[config.mk]
export PLATFORM = asap7
export DESIGN_NAME = reg_dump_streamer
export DESIGN_NICKNAME = d
export VERILOG_FILES = /design/src/rtl/reg_dump_streamer.sv
export SDC_FILE = /design/constraint.sdc
export NUM_CORES = 1
export LEC_CHECK = 0
export ABC_AREA = 1
export ABC_CLOCK_PERIOD_IN_PS = 550
export BUFFER_PORTS_ARGS = -buffer_cell BUFx4_ASAP7_75t_R
export CORE_ASPECT_RATIO = 1.4
export CORE_MARGIN = 1
export CORE_UTILIZATION = 47
export CORNER = TC
export DETAILED_ROUTE_END_ITERATION = 12
export PLACE_DENSITY = 0.74
export SLEW_MARGIN = 20
export SYNTH_ARGS = -nofsm -noshare
export SYNTH_HDL_FRONTEND = slang
export SYNTH_SLANG_ARGS = --single-unit
[constraint.sdc]
# times in ps, capacitances in fF
create_clock -name Clk -period 550 [get_ports Clk]
set_clock_uncertainty 10 [all_clocks]
set_input_delay 110 -clock Clk [delete_from_list [all_inputs] [get_ports Clk]]
set_output_delay 110 -clock Clk [all_outputs]
set_load 0.5 [all_outputs]
[src/rtl/reg_dump_streamer.sv]
`default_nettype none
`timescale 1ns/1ps
// ============================================================================
//  Module   : reg_dump_streamer
//  Purpose  : Walks a register file two entries at a time through its A/B
//             read ports and streams every register out in address order
//             as (address, data) beats over a valid/ready handshake.
//  Revision : 1.0  initial release
// ============================================================================
module reg_dump_streamer #(
  parameter int NUM_REGS = 8,
  parameter int ADDR_W   = 3,
  parameter int DATA_W   = 8
) (
  input  logic              Clk,
  input  logic              Reset,
  input  logic              Start,
  output logic              Busy,
  output logic              Done,
  output logic [ADDR_W-1:0] RaddrA,
  output logic [ADDR_W-1:0] RaddrB,
  input  logic [DATA_W-1:0] DataOutA,
  input  logic [DATA_W-1:0] DataOutB,
  output logic              OutValid,
  input  logic              OutReady,
  output logic [ADDR_W-1:0] OutAddr,
  output logic [DATA_W-1:0] OutData
);

  localparam logic [ADDR_W-1:0] C_LAST_IDX = ADDR_W'(NUM_REGS / 2 - 1);

  typedef enum logic [2:0] {
    S_IDLE   = 3'd0,
    S_READ   = 3'd1,
    S_SEND_A = 3'd2,
    S_SEND_B = 3'd3,
    S_DONE   = 3'd4
  } state_t;

  state_t              r_state;
  state_t              w_state_nxt;
  logic [ADDR_W-1:0]   r_pair_idx;
  logic [ADDR_W-1:0]   w_pair_idx_nxt;
  logic [DATA_W-1:0]   r_buf_a;
  logic [DATA_W-1:0]   r_buf_b;
  logic [ADDR_W-1:0]   w_addr_a;
  logic [ADDR_W-1:0]   w_addr_b;
  logic                w_handshake;

  // Pair addresses are derived from the pair index alone, so the read
  // ports already point at pair 0 (0/1) while idle or in reset.
  always_comb begin
    w_addr_a    = r_pair_idx << 1;
    w_addr_b    = w_addr_a | ADDR_W'(1);
    w_handshake = OutReady && (r_state == S_SEND_A || r_state == S_SEND_B);
  end

  // State and pair-index register.
  always_ff @(posedge Clk) begin
    if (Reset) begin
      r_state    <= S_IDLE;
      r_pair_idx <= '0;
    end else begin
      r_state    <= w_state_nxt;
      r_pair_idx <= w_pair_idx_nxt;
    end
  end

  // Snapshot the pair during the single READ cycle; later writes to the
  // file are deliberately not seen by this pair.
  always_ff @(posedge Clk) begin
    if (Reset) begin
      r_buf_a <= '0;
      r_buf_b <= '0;
    end else if (r_state == S_READ) begin
      r_buf_a <= DataOutA;
      r_buf_b <= DataOutB;
    end
  end

  // Next-state and pair-index sequencing; Start only matters in IDLE.
  always_comb begin
    w_state_nxt    = r_state;
    w_pair_idx_nxt = r_pair_idx;
    case (r_state)
      S_IDLE: begin
        if (Start) begin
          w_state_nxt    = S_READ;
          w_pair_idx_nxt = '0;
        end
      end
      S_READ: begin
        w_state_nxt = S_SEND_A;
      end
      S_SEND_A: begin
        if (w_handshake) begin
          w_state_nxt = S_SEND_B;
        end
      end
      S_SEND_B: begin
        if (w_handshake) begin
          if (r_pair_idx == C_LAST_IDX) begin
            w_state_nxt = S_DONE;
          end else begin
            w_state_nxt    = S_READ;
            w_pair_idx_nxt = r_pair_idx + ADDR_W'(1);
          end
        end
      end
      S_DONE: begin
        w_state_nxt    = S_IDLE;
        w_pair_idx_nxt = '0;
      end
      default: begin
        w_state_nxt    = S_IDLE;
        w_pair_idx_nxt = '0;
      end
    endcase
  end

  // Output decode from state, pair index and capture buffers only, so no
  // input ever reaches an output combinationally.
  always_comb begin
    Busy     = 1'b0;
    Done     = 1'b0;
    OutValid = 1'b0;
    OutAddr  = '0;
    OutData  = '0;
    RaddrA   = w_addr_a;
    RaddrB   = w_addr_b;
    case (r_state)
      S_READ: begin
        Busy = 1'b1;
      end
      S_SEND_A: begin
        Busy     = 1'b1;
        OutValid = 1'b1;
        OutAddr  = w_addr_a;
        OutData  = r_buf_a;
      end
      S_SEND_B: begin
        Busy     = 1'b1;
        OutValid = 1'b1;
        OutAddr  = w_addr_b;
        OutData  = r_buf_b;
      end
      S_DONE: begin
        Done = 1'b1;
      end
      default: begin
        Busy = 1'b0;
      end
    endcase
  end

endmodule
`default_nettype wire

# Word level (Yosys, flattened, before mapping)
# Cells that the tools add are included.
# W data, S select, Z words.
# op_classes
add_sub_neg	1
eq_ne	9
mux	14
n_bitwise	1
reduce_logical	8
# ops
cell	n
$mux W3	7
$pmux W8 S2	1
$pmux W3 S4	1
$eq A3 B2 Y1 const B	3
$pmux W3 S3	1
$ne A2 B2 Y1 const B	4
$pmux W3 S2	1
$reduce_and A4 Y1	1
$reduce_or A2 Y1	2
$add A3 B1 Y3 const B	1
$eq A3 B1 Y1 const B	1
$eq A3 B3 Y1 const B	1
$logic_not A3 Y1	1
$mux W1	3
$reduce_and A3 Y1	1
$reduce_or A3 Y1	1
$logic_and A1 B1 Y1	1
$logic_or A1 B1 Y1	1
$not A1 Y1	1
# totals
ff_bits	22
in_bits	20
out_inout_bits	20
wordCells	37

# Depth between registers and ports, before layout
# Gate-level depths: netlist of the first run.
# depth
ltp_word	5
depth_mapped	8
ltp_nobuf	7

# Worst setup path after synthesis of the first run
# No wires, ideal clock.
# synth_path
path_type	reg2out
from	reg r_state[2]
to	out OutData[0]
arrival_time_ps	161.8
t_required_ps	430.0
setup_slack_ps	268.2
stages_incl_launch_ff	7
path_buffers	2
path_cell_list	DFFHQNx1 -> BUFx12f -> INVx8 -> NOR2x2 -> NAND2x2 -> BUFx12f -> OAI22x1
# synth_via
elab_chain_cells	2
word_cells_on_any_way	3
# synth_lines
element	line_no	source
start: declaration	40	state_t r_state;
start signal: assignment	64	r_state <= w_state_nxt;
$eq A3 B2 Y1	131	case (r_state)
$pmux W8 S2 *	131	
end: declaration	27	output logic [DATA_W-1:0] OutData
# Every way passes the cells marked *; elsewhere a longest branch is shown, timed or not.

# Worst setup path in the final report of the first run
# layout_path
from	reg r_state[2]
to	out OutData[1]
# The elaborated chain is that of the path after synthesis.

==> results of run 1 <==
## flip-flops by register name (all words and copies together), names as in the netlist
name and count:
r_buf_a 8, r_pair_idx 3, r_buf_b 8, r_state 3
## final timing paths
kind | end | slack [ps]
max | OutData[1] | 128
min reg2reg | r_pair_idx[2]$_SDFFE_PP0P_ | 64
min | r_pair_idx[2]$_SDFFE_PP0P_ | 64
max reg2reg | r_buf_a[0]$_SDFFE_PP0P_ | 259
## final cells by class
cell class,instances,area [um2],area share (%)
Tie cell,2,0.0875,0.391
Sequential cell,22,6.42,28.7
Multi-Input combinational cell,83,9.59,42.9
Clock buffer,3,0.219,0.978
Timing Repair Buffer,37,3.78,16.9
Tap cell,54,1.57,7.04
Inverter,12,0.700,3.13
## where the power goes
group	total, mW	switching [mW]	internal [mW]
Combinational	0.0542	0.0287	0.0255
Clock	0.0194	0.0137	0.00573
Sequential	0.0700	0.00950	0.0605
## through the flow
step,worst slack [ps],power (mW)
floorplan,268,0.120
global placement,194,0.126
detailed placement,189,0.126
CTS,131,0.144
global route,120,0.148
finish,128,0.144
## cells by family after synthesis
kind of cell	share of synthesized area (%)
xor gates and xnor gates	0.864
buffers and inverters	13.3
AOI/OAI and AO/OA	23.1
DFF	34.6
and+or+nand+nor	27.7
other	0.471
## cell usage in the layout (no fill, tap or decap), types with 2 or more instances in the layout
| cell | count |
|---|---|
| AND3x1 | 3 |
| AOI21x1 | 5 |
| BUFx2 | 3 |
| BUFx4 | 37 |
| DFFHQNx1 | 22 |
| INVx1 | 8 |
| INVx3 | 2 |
| NAND2x1 | 22 |
| NAND3x1 | 4 |
| NOR2x1 | 7 |
| NOR2x2 | 3 |
| NOR3x1 | 4 |
| OA211x2 | 16 |
| OAI21x1 | 5 |
| OAI22x1 | 8 |
## per-layer routing
metal,global-route usage (%),vias up,wire length [um]
M2,11.9,696,113
M5,2.80,0,20
M1,-,493,-
M3,13.3,65,168
M4,2.75,22,26
M7,0,-,0
M6,0,0,0
## worst reg2reg max path, stage by stage, from the launching register on
cell and delay (ps):
DFFHQNx1 103, NAND3x2 103, OA211x2 62
==> impl_metrics.tcl, run 1 <==
set metrics [dict create \
    hpwl_um 260 \
    grt_max_degree 34 \
    worst_r2r_path_depth 2 \
    power_density_nw_per_um2 6420 \
    cts_tree "built" \
    cts_inserted_buffers 3 \
    track_usage_pct 6.34 \
    post-place-cells 210 \
    clkTransAtPathRegs_ps 37 \
    rsz0062_at_grt "false" \
    start_util_pct 48.6 \
    cts_sinks 22 \
    stdcell_area_um2 22.4 \
    syn2layout_area_growth_pct 20.5 \
    fmax_mhz 2370 \
    ys_ff_latch 22 \
    drcViolationCount 0 \
    ys_seq_area_share_pct 34.6 \
    grt_pass1_wl_um 560 \
    syn_nets 154 \
    clock_latency_ps 48 \
    worstHoldPathType "flip-flop to flip-flop" \
    dpl_cell_area_um2 22.1 \
    utilization_pct 58.6 \
    required_ps 430 \
    min_from "r_pair_idx[2]$_SDFFE_PP0P_" \
    grt_pass1_vias 1294 \
    cpPeakStageDelay_ps 103 \
    htreeDepth 1 \
    setup_tns_ps 0 \
    critPathLaunch "r_state[2]$_SDFFE_PP0P_" \
    drt_iter0_drc 29 \
    min_path_cells 3 \
    n_antenna_cell 0 \
    critPathTopFamily "flip-flops" \
    period_needed_ps 422 \
    vias_per_cell 5.99 \
    drive_above_1_share_pct 42.1 \
    fin_crit_sh_pct 76.8 \
    setup_viol 0 \
    cts_hold_buf 0 \
    clockBufferDepth 2 \
    fillCellCount 224 \
    die_h_um 9.44 \
    r2r-start "r_state[2]$_SDFFE_PP0P_" \
    ys_warn_count 1 \
    synth_top_area_share_pct 34.6 \
    via_count 1276 \
    synth-main-ff-cell "DFFHQNx1" \
    portBuffers 37 \
    synthTopCellsByArea "DFFHQNx1 (35%), NAND2x1 (10%), OA211x2 (10%)" \
    cts_setup_buffers 0 \
    syn_area_um2 18.6 \
    crit_buf_inv 2 \
    fin_nets 181 \
    synth_common_cells "DFFHQNx1 (22), NAND2x1 (22), OA211x2 (16), BUFx2 (9)" \
    cp-start-kind "flip-flop" \
    fin_hold_ws_ps 64.1 \
    die-area_um2 69.0 \
    relSlewSlack_pct 49.2 \
    drt_wl_total_um 328 \
    hold_violations 0 \
    num_rows 27 \
    critPathSlowestCell "DFFHQNx1" \
    finalMaxSlewViolations 0 \
    worst_pin_slew_ps 163 \
    die_x_um 7.31 \
    layout.cells.non_filler 213 \
    critPathCaptureType "output pin" \
    syn_inst 134 \
    core_area_um2 38.2 \
    grt-ovfl-total 0 \
    path_cells "INVx8 -> NOR2x2 -> NAND2x2 -> OAI22x1 -> BUFx4" \
    critPathMaxFanout 12 \
    gp_congestion 0.505 \
    cts-root-buf "BUFx2" \
    status "finished clean" \
    maxCapViolCount 0 \
    cp.depth 5 \
    avgSynthCellArea_um2 0.139 \
    wire_per_inst_um 1.54 \
    ios 40 \
    ant_nets 0 \
    p_leak_nw 19.3 \
    yosysTopAreaCell "DFFHQNx1" \
    dr.pass1.iters 2 \
    ys_async_sr_fraction_pct 0 \
    arrival_ps 302 \
    cts.repair.resized 0 \
    ir_drop_mv 2.54 \
    criticalPathCategory "flip-flop to output pin" \
    synth_cell_type_count 27 \
]
(Power assumes the default switching activity.)
==> run 2: changes to the inputs <==
--- a/config.mk
+++ b/config.mk
@@ -6,7 +6,7 @@
 export NUM_CORES = 1
 export LEC_CHECK = 0
 export ABC_AREA = 1
-export ABC_CLOCK_PERIOD_IN_PS = 550
+export ABC_CLOCK_PERIOD_IN_PS = 390
 export BUFFER_PORTS_ARGS = -buffer_cell BUFx4_ASAP7_75t_R
 export CORE_ASPECT_RATIO = 1.4
 export CORE_MARGIN = 1
==> constraint.sdc (replaced) <==
# times in ps, capacitances in fF
create_clock -name Clk -period 390 [get_ports Clk]
set_clock_uncertainty 10 [all_clocks]
set_input_delay 78 -clock Clk [delete_from_list [all_inputs] [get_ports Clk]]
set_output_delay 78 -clock Clk [all_outputs]
set_load 0.5 [all_outputs]
==> run 2 against run 1 <==
First-iteration DRC count shrank 41%. Sequential share of layout area shrank 0.10 points. Non-clock buffer count is the same. Highest routed layer unchanged. Flip-flop and latch count did not move. Routed wire length decreased by 2.7%. Critical endpoint is now OutData[7]. Setup slack got worse by 120 ps. Largest cell class unchanged.
==> impl_metrics.tcl, run 2 (synthesis results as in run 1) <==
set metrics [dict create \
    status "finished clean" \
    clockBufferDepth 2 \
    maxCapViolCount 0 \
    cts_sinks 22 \
    cts_setup_buffers 0 \
    setup_viol 0 \
    syn2layout_area_growth_pct 21.2 \
    stdcell_area_um2 22.5 \
    wire_per_inst_um 1.49 \
    drive_above_1_share_pct 43.1 \
    finalPower_mw 0.208 \
    clock_latency_ps 48 \
    die_x_um 7.31 \
    drt_iter0_drc 17 \
    worst_pin_slew_ps 156 \
    grt_pass1_vias 1275 \
    relSlewSlack_pct 51.4 \
    cts-root-buf "BUFx2" \
    final_cell_mix "BUFx4 (37), NAND2x1 (22), DFFHQNx1 (21)" \
    cpPeakStageDelay_ps 101 \
    start_util_pct 48.6 \
    grt_pass1_wl_um 535 \
    hold_violations 0 \
    num_rows 27 \
    setup_tns_ps 0 \
    critPathSlowestCell "DFFHQNx1" \
    critPathMaxFanout 12 \
    core_area_um2 38.2 \
    cts_inserted_buffers 3 \
    htreeDepth 1 \
    critPathTopFamily "flip-flops" \
    dpl_cell_area_um2 22.1 \
    fmax_mhz 2640 \
    portBuffers 37 \
    vias_per_cell 5.64 \
    track_usage_pct 6.07 \
    ios 40 \
    period_needed_ps 379 \
    grt_max_degree 34 \
    ir_drop_mv 3.81 \
    crit_buf_inv 1 \
    layout_commonest_cell "BUFx4" \
    drcViolationCount 0 \
    fin_crit_sh_pct 97.2 \
    gp_congestion 0.505 \
    rsz0062_at_grt "false" \
    via_count 1207 \
    dr.pass1.iters 3 \
    ant_nets 0 \
    power_density_nw_per_um2 9260 \
    path_cells "NOR2x2 -> NAND2x2 -> OAI22x1 -> BUFx4" \
    die-area_um2 69.0 \
    drt_wl_total_um 319 \
    criticalPathCategory "flip-flop to output pin" \
    reg_top3 "r_buf_a (8), r_buf_b (8)" \
    finalMaxSlewViolations 0 \
    required_ps 302 \
    grt-ovfl-total 0 \
    utilization_pct 58.9 \
    regToRegSetupSlack_ps 105 \
    die_h_um 9.44 \
    n_antenna_cell 0 \
    fin_nets 181 \
    clkTransAtPathRegs_ps 39 \
    cts_tree "built" \
    hpwl_um 255 \
    post-place-cells 210 \
    cp-start-kind "flip-flop" \
    arrival_ps 291 \
    worstHoldPathType "input pin to flip-flop" \
    cts_hold_buf 0 \
    p_leak_nw 19.5 \
    critPathCaptureType "output pin" \
    layout.cells.non_filler 214 \
]
## run 2: path summary, 6_finish.rpt
kind                              startpoint                          to  depth (start not counted)
setup / recovery     r_state[1]$_SDFFE_PP0P_                  OutData[7]                          4
hold / removal                         Reset  r_pair_idx[1]$_SDFFE_PP0P_                          2
hold reg to reg   r_pair_idx[2]$_SDFFE_PP0P_  r_pair_idx[2]$_SDFFE_PP0P_                          3
setup reg to reg     r_state[1]$_SDFFE_PP0P_  r_pair_idx[2]$_SDFFE_PP0P_                          4
## run 2: timing repair
| item | in CTS | in global routing |
|---|---|---|
| resized for setup | 0 | 1 |
| hold endpoints to repair | 0 | 0 |
| setup endpoints to repair | 0 | 8 |
## run 2: through the flow
step	setup slack, ps	hold WS [ps]
after floorplan	140	60.0
after global placement	65.7	62.7
after detailed placement	61.7	63.2
after CTS	2.04	31.9
after global routing	1.14	29.9
final	10.9	31.7
## run 2: routing by layer
layer / vias to the layer above / GRT usage, % / routed length [um]
M1: 494 / - / -
M2: 638 / 11.0 / 111
M3: 53 / 12.9 / 163
M4: 22 / 2.69 / 24
M5: 0 / 2.80 / 19
M6: 0 / 0 / 0
M7: - / 0 / 0
## run 2: layout make-up
type	count	area [um2]
clock buffers	4	0.335
fillers	216	15.7
inverters	12	0.700
multi-input cells	83	9.59
flip-flops and latches	22	6.43
well taps	54	1.57
tie cells	2	0.0875
repair buffers	37	3.78
## run 2: power breakdown
part | internal, mW | total, mW | switching (mW) | leakage, nW
combinational | 0.0359 | 0.0764 | 0.0405 | 14.2
clock | 0.0126 | 0.0333 | 0.0206 | 0.341
sequential | 0.0852 | 0.0987 | 0.0135 | 4.99
total | 0.134 | 0.208 | 0.0746 | 19.5
==> run 3: changes to the inputs <==
--- a/config.mk
+++ b/config.mk
@@ -10,10 +10,10 @@
 export BUFFER_PORTS_ARGS = -buffer_cell BUFx4_ASAP7_75t_R
 export CORE_ASPECT_RATIO = 1.4
 export CORE_MARGIN = 1
-export CORE_UTILIZATION = 47
+export CORE_UTILIZATION = 50
 export CORNER = TC
 export DETAILED_ROUTE_END_ITERATION = 12
-export PLACE_DENSITY = 0.74
+export PLACE_DENSITY = 0.77
 export SLEW_MARGIN = 20
 export SYNTH_ARGS = -nofsm -noshare
 export SYNTH_HDL_FRONTEND = slang
==> run 3 against run 2 <==
Sequential power is essentially flat. Die area down 4.6%. Critical path type unchanged. Critical path depth stayed put. Routed wire length rose by 1.6%. First-iteration DRC count is the same. Register-to-register slack lost 2 ps. Count of clock-buffer cells in the layout did not move. Global-route usage rose by 0.23 points. Fmax barely moved. Non-clock buffer count stayed put. Combinational power is essentially flat.
==> impl_metrics.tcl, run 3 (synthesis results as in run 1) <==
set metrics [dict create \
    die_h_um 9.21 \
    maxCapViolCount 0 \
    htreeDepth 1 \
    clock_latency_ps 49 \
    portBuffers 37 \
    gp_congestion 0.532 \
    start_util_pct 52.1 \
    status "finished clean" \
    dpl_worst_slack_ps 61.8 \
    die_x_um 7.15 \
    reg_top3 "r_buf_a (8), r_buf_b (8)" \
    ant_nets 0 \
    layout_commonest_cell "BUFx4" \
    worst_r2r_path_depth 4 \
    drive_above_1_share_pct 43.1 \
    p_leak_nw 19.5 \
    relSlewSlack_pct 52.6 \
    seqPwrFrac_pct 47.4 \
    min_from "Reset" \
    n_antenna_cell 0 \
    cts_hold_buf 0 \
    worstHoldEndpoint "r_pair_idx[0]$_SDFFE_PP0P_" \
    grt_max_degree 34 \
    via_count 1212 \
    p_sw_share_pct 35.9 \
    dr.pass1.iters 2 \
    grt-ovfl-total 0 \
    rsz0062_at_grt "false" \
    reg2reg_to "r_pair_idx[2]$_SDFFE_PP0P_" \
    num_rows 26 \
    fin_nets 181 \
    drcViolationCount 0 \
    hpwl_um 261 \
    setup_tns_ps 0 \
    cpPeakStageDelay_ps 100 \
    setup_slack_ps 10.9 \
    core_area_um2 35.6 \
    hold_violations 0 \
    intPower_mw 0.134 \
    clockBufferDepth 2 \
    min_path_cells 2 \
    ios 40 \
    switching_power_mw 0.0750 \
    cts.repair.resized 0 \
    worstHoldPathType "input pin to flip-flop" \
    power_density_nw_per_um2 9300 \
    final_cell_mix "BUFx4 (37), NAND2x1 (22), DFFHQNx1 (21)" \
    fmax_mhz 2640 \
    comb_power_share_pct 36.5 \
    vias_per_cell 5.72 \
    clkPwrFrac_pct 16.1 \
    period_needed_ps 379 \
    critPathCaptureType "output pin" \
    cts-root-buf "BUFx2" \
    regToRegSetupSlack_ps 103 \
    critPathSlowestCell "DFFHQNx1" \
    clkTransAtPathRegs_ps 39 \
    path_cells "NOR2x2 -> NAND2x2 -> OAI22x1 -> BUFx4" \
    r2r-start "r_state[1]$_SDFFE_PP0P_" \
    drt_iter0_drc 17 \
    wire_per_inst_um 1.53 \
    die-area_um2 65.8 \
    critPathMaxFanout 12 \
    cp-start-kind "flip-flop" \
    syn2layout_area_growth_pct 20.9 \
    critPathTopFamily "flip-flops" \
    cts_tree "built" \
    ir_drop_mv 3.62 \
    track_usage_pct 6.29 \
    arrival_ps 291 \
    cts_sinks 22 \
    drt_wl_total_um 324 \
    criticalPathCategory "flip-flop to output pin" \
    fin_crit_sh_pct 97.2 \
    grt_pass1_vias 1287 \
    worst_pin_slew_ps 152 \
    crit_buf_inv 1 \
    grt_pass1_wl_um 551 \
    finalPower_mw 0.209 \
    setup_viol 0 \
    cts_setup_buffers 0 \
    required_ps 302 \
    cts_inserted_buffers 3 \
    finalMaxSlewViolations 0 \
]
## run 3: how the worst max path moves through the flow
stage	startpoint	end	slack, ps	depth (start not counted)
floorplan	r_state[2]$_SDFFE_PP0P_	OutData[0]	140	6
finish	r_state[1]$_SDFFE_PP0P_	OutData[7]	11	4
global placement	r_state[2]$_SDFFE_PP0P_	OutData[7]	66	5
detailed placement	r_state[2]$_SDFFE_PP0P_	OutData[2]	62	5
CTS	r_state[2]$_SDFFE_PP0P_	OutData[2]	1	5
global route	r_state[1]$_SDFFE_PP0P_	OutData[2]	0.7	4
## run 3: power groups by stage
stage | combinational (mW) | sequential (mW) | clock, mW
after floorplan | 0.0713 | 0.0974 | 0
after global placement | 0.0752 | 0.102 | 0
after detailed placement | 0.0761 | 0.102 | 0
after CTS | 0.0766 | 0.0991 | 0.0337
after global routing | 0.0800 | 0.0999 | 0.0352
final | 0.0761 | 0.0990 | 0.0336
## run 3: per-stage QoR
stage	area [um2]	hold WS [ps]	util, %	instances
finish	22.4	31.3	63.0	212
global route	22.4	30.6	63.0	212
CTS	22.4	32.2	62.9	212
detailed placement	22.1	64.1	62.0	208
global placement	22.1	61.9	62.0	208
floorplan	18.6	60.0	-	134
## run 3: final cells by class
class                      count  area [um2]
timing repair buffer          37        3.78
multi-input combinational     83        9.59
tap                           52        1.52
clock buffer                   4       0.335
fill                         212        13.2
inverter                      12       0.700
sequential                    22        6.43
tie                            2      0.0875
## run 3: routing by layer
layer	vias to the layer above	global-route usage, %	wire [um]
M7	-	0	0
M6	0	0	0
M5	0	2.30	13
M4	19	2.76	26
M3	55	13.4	169
M2	644	11.9	115
M1	494	-	-
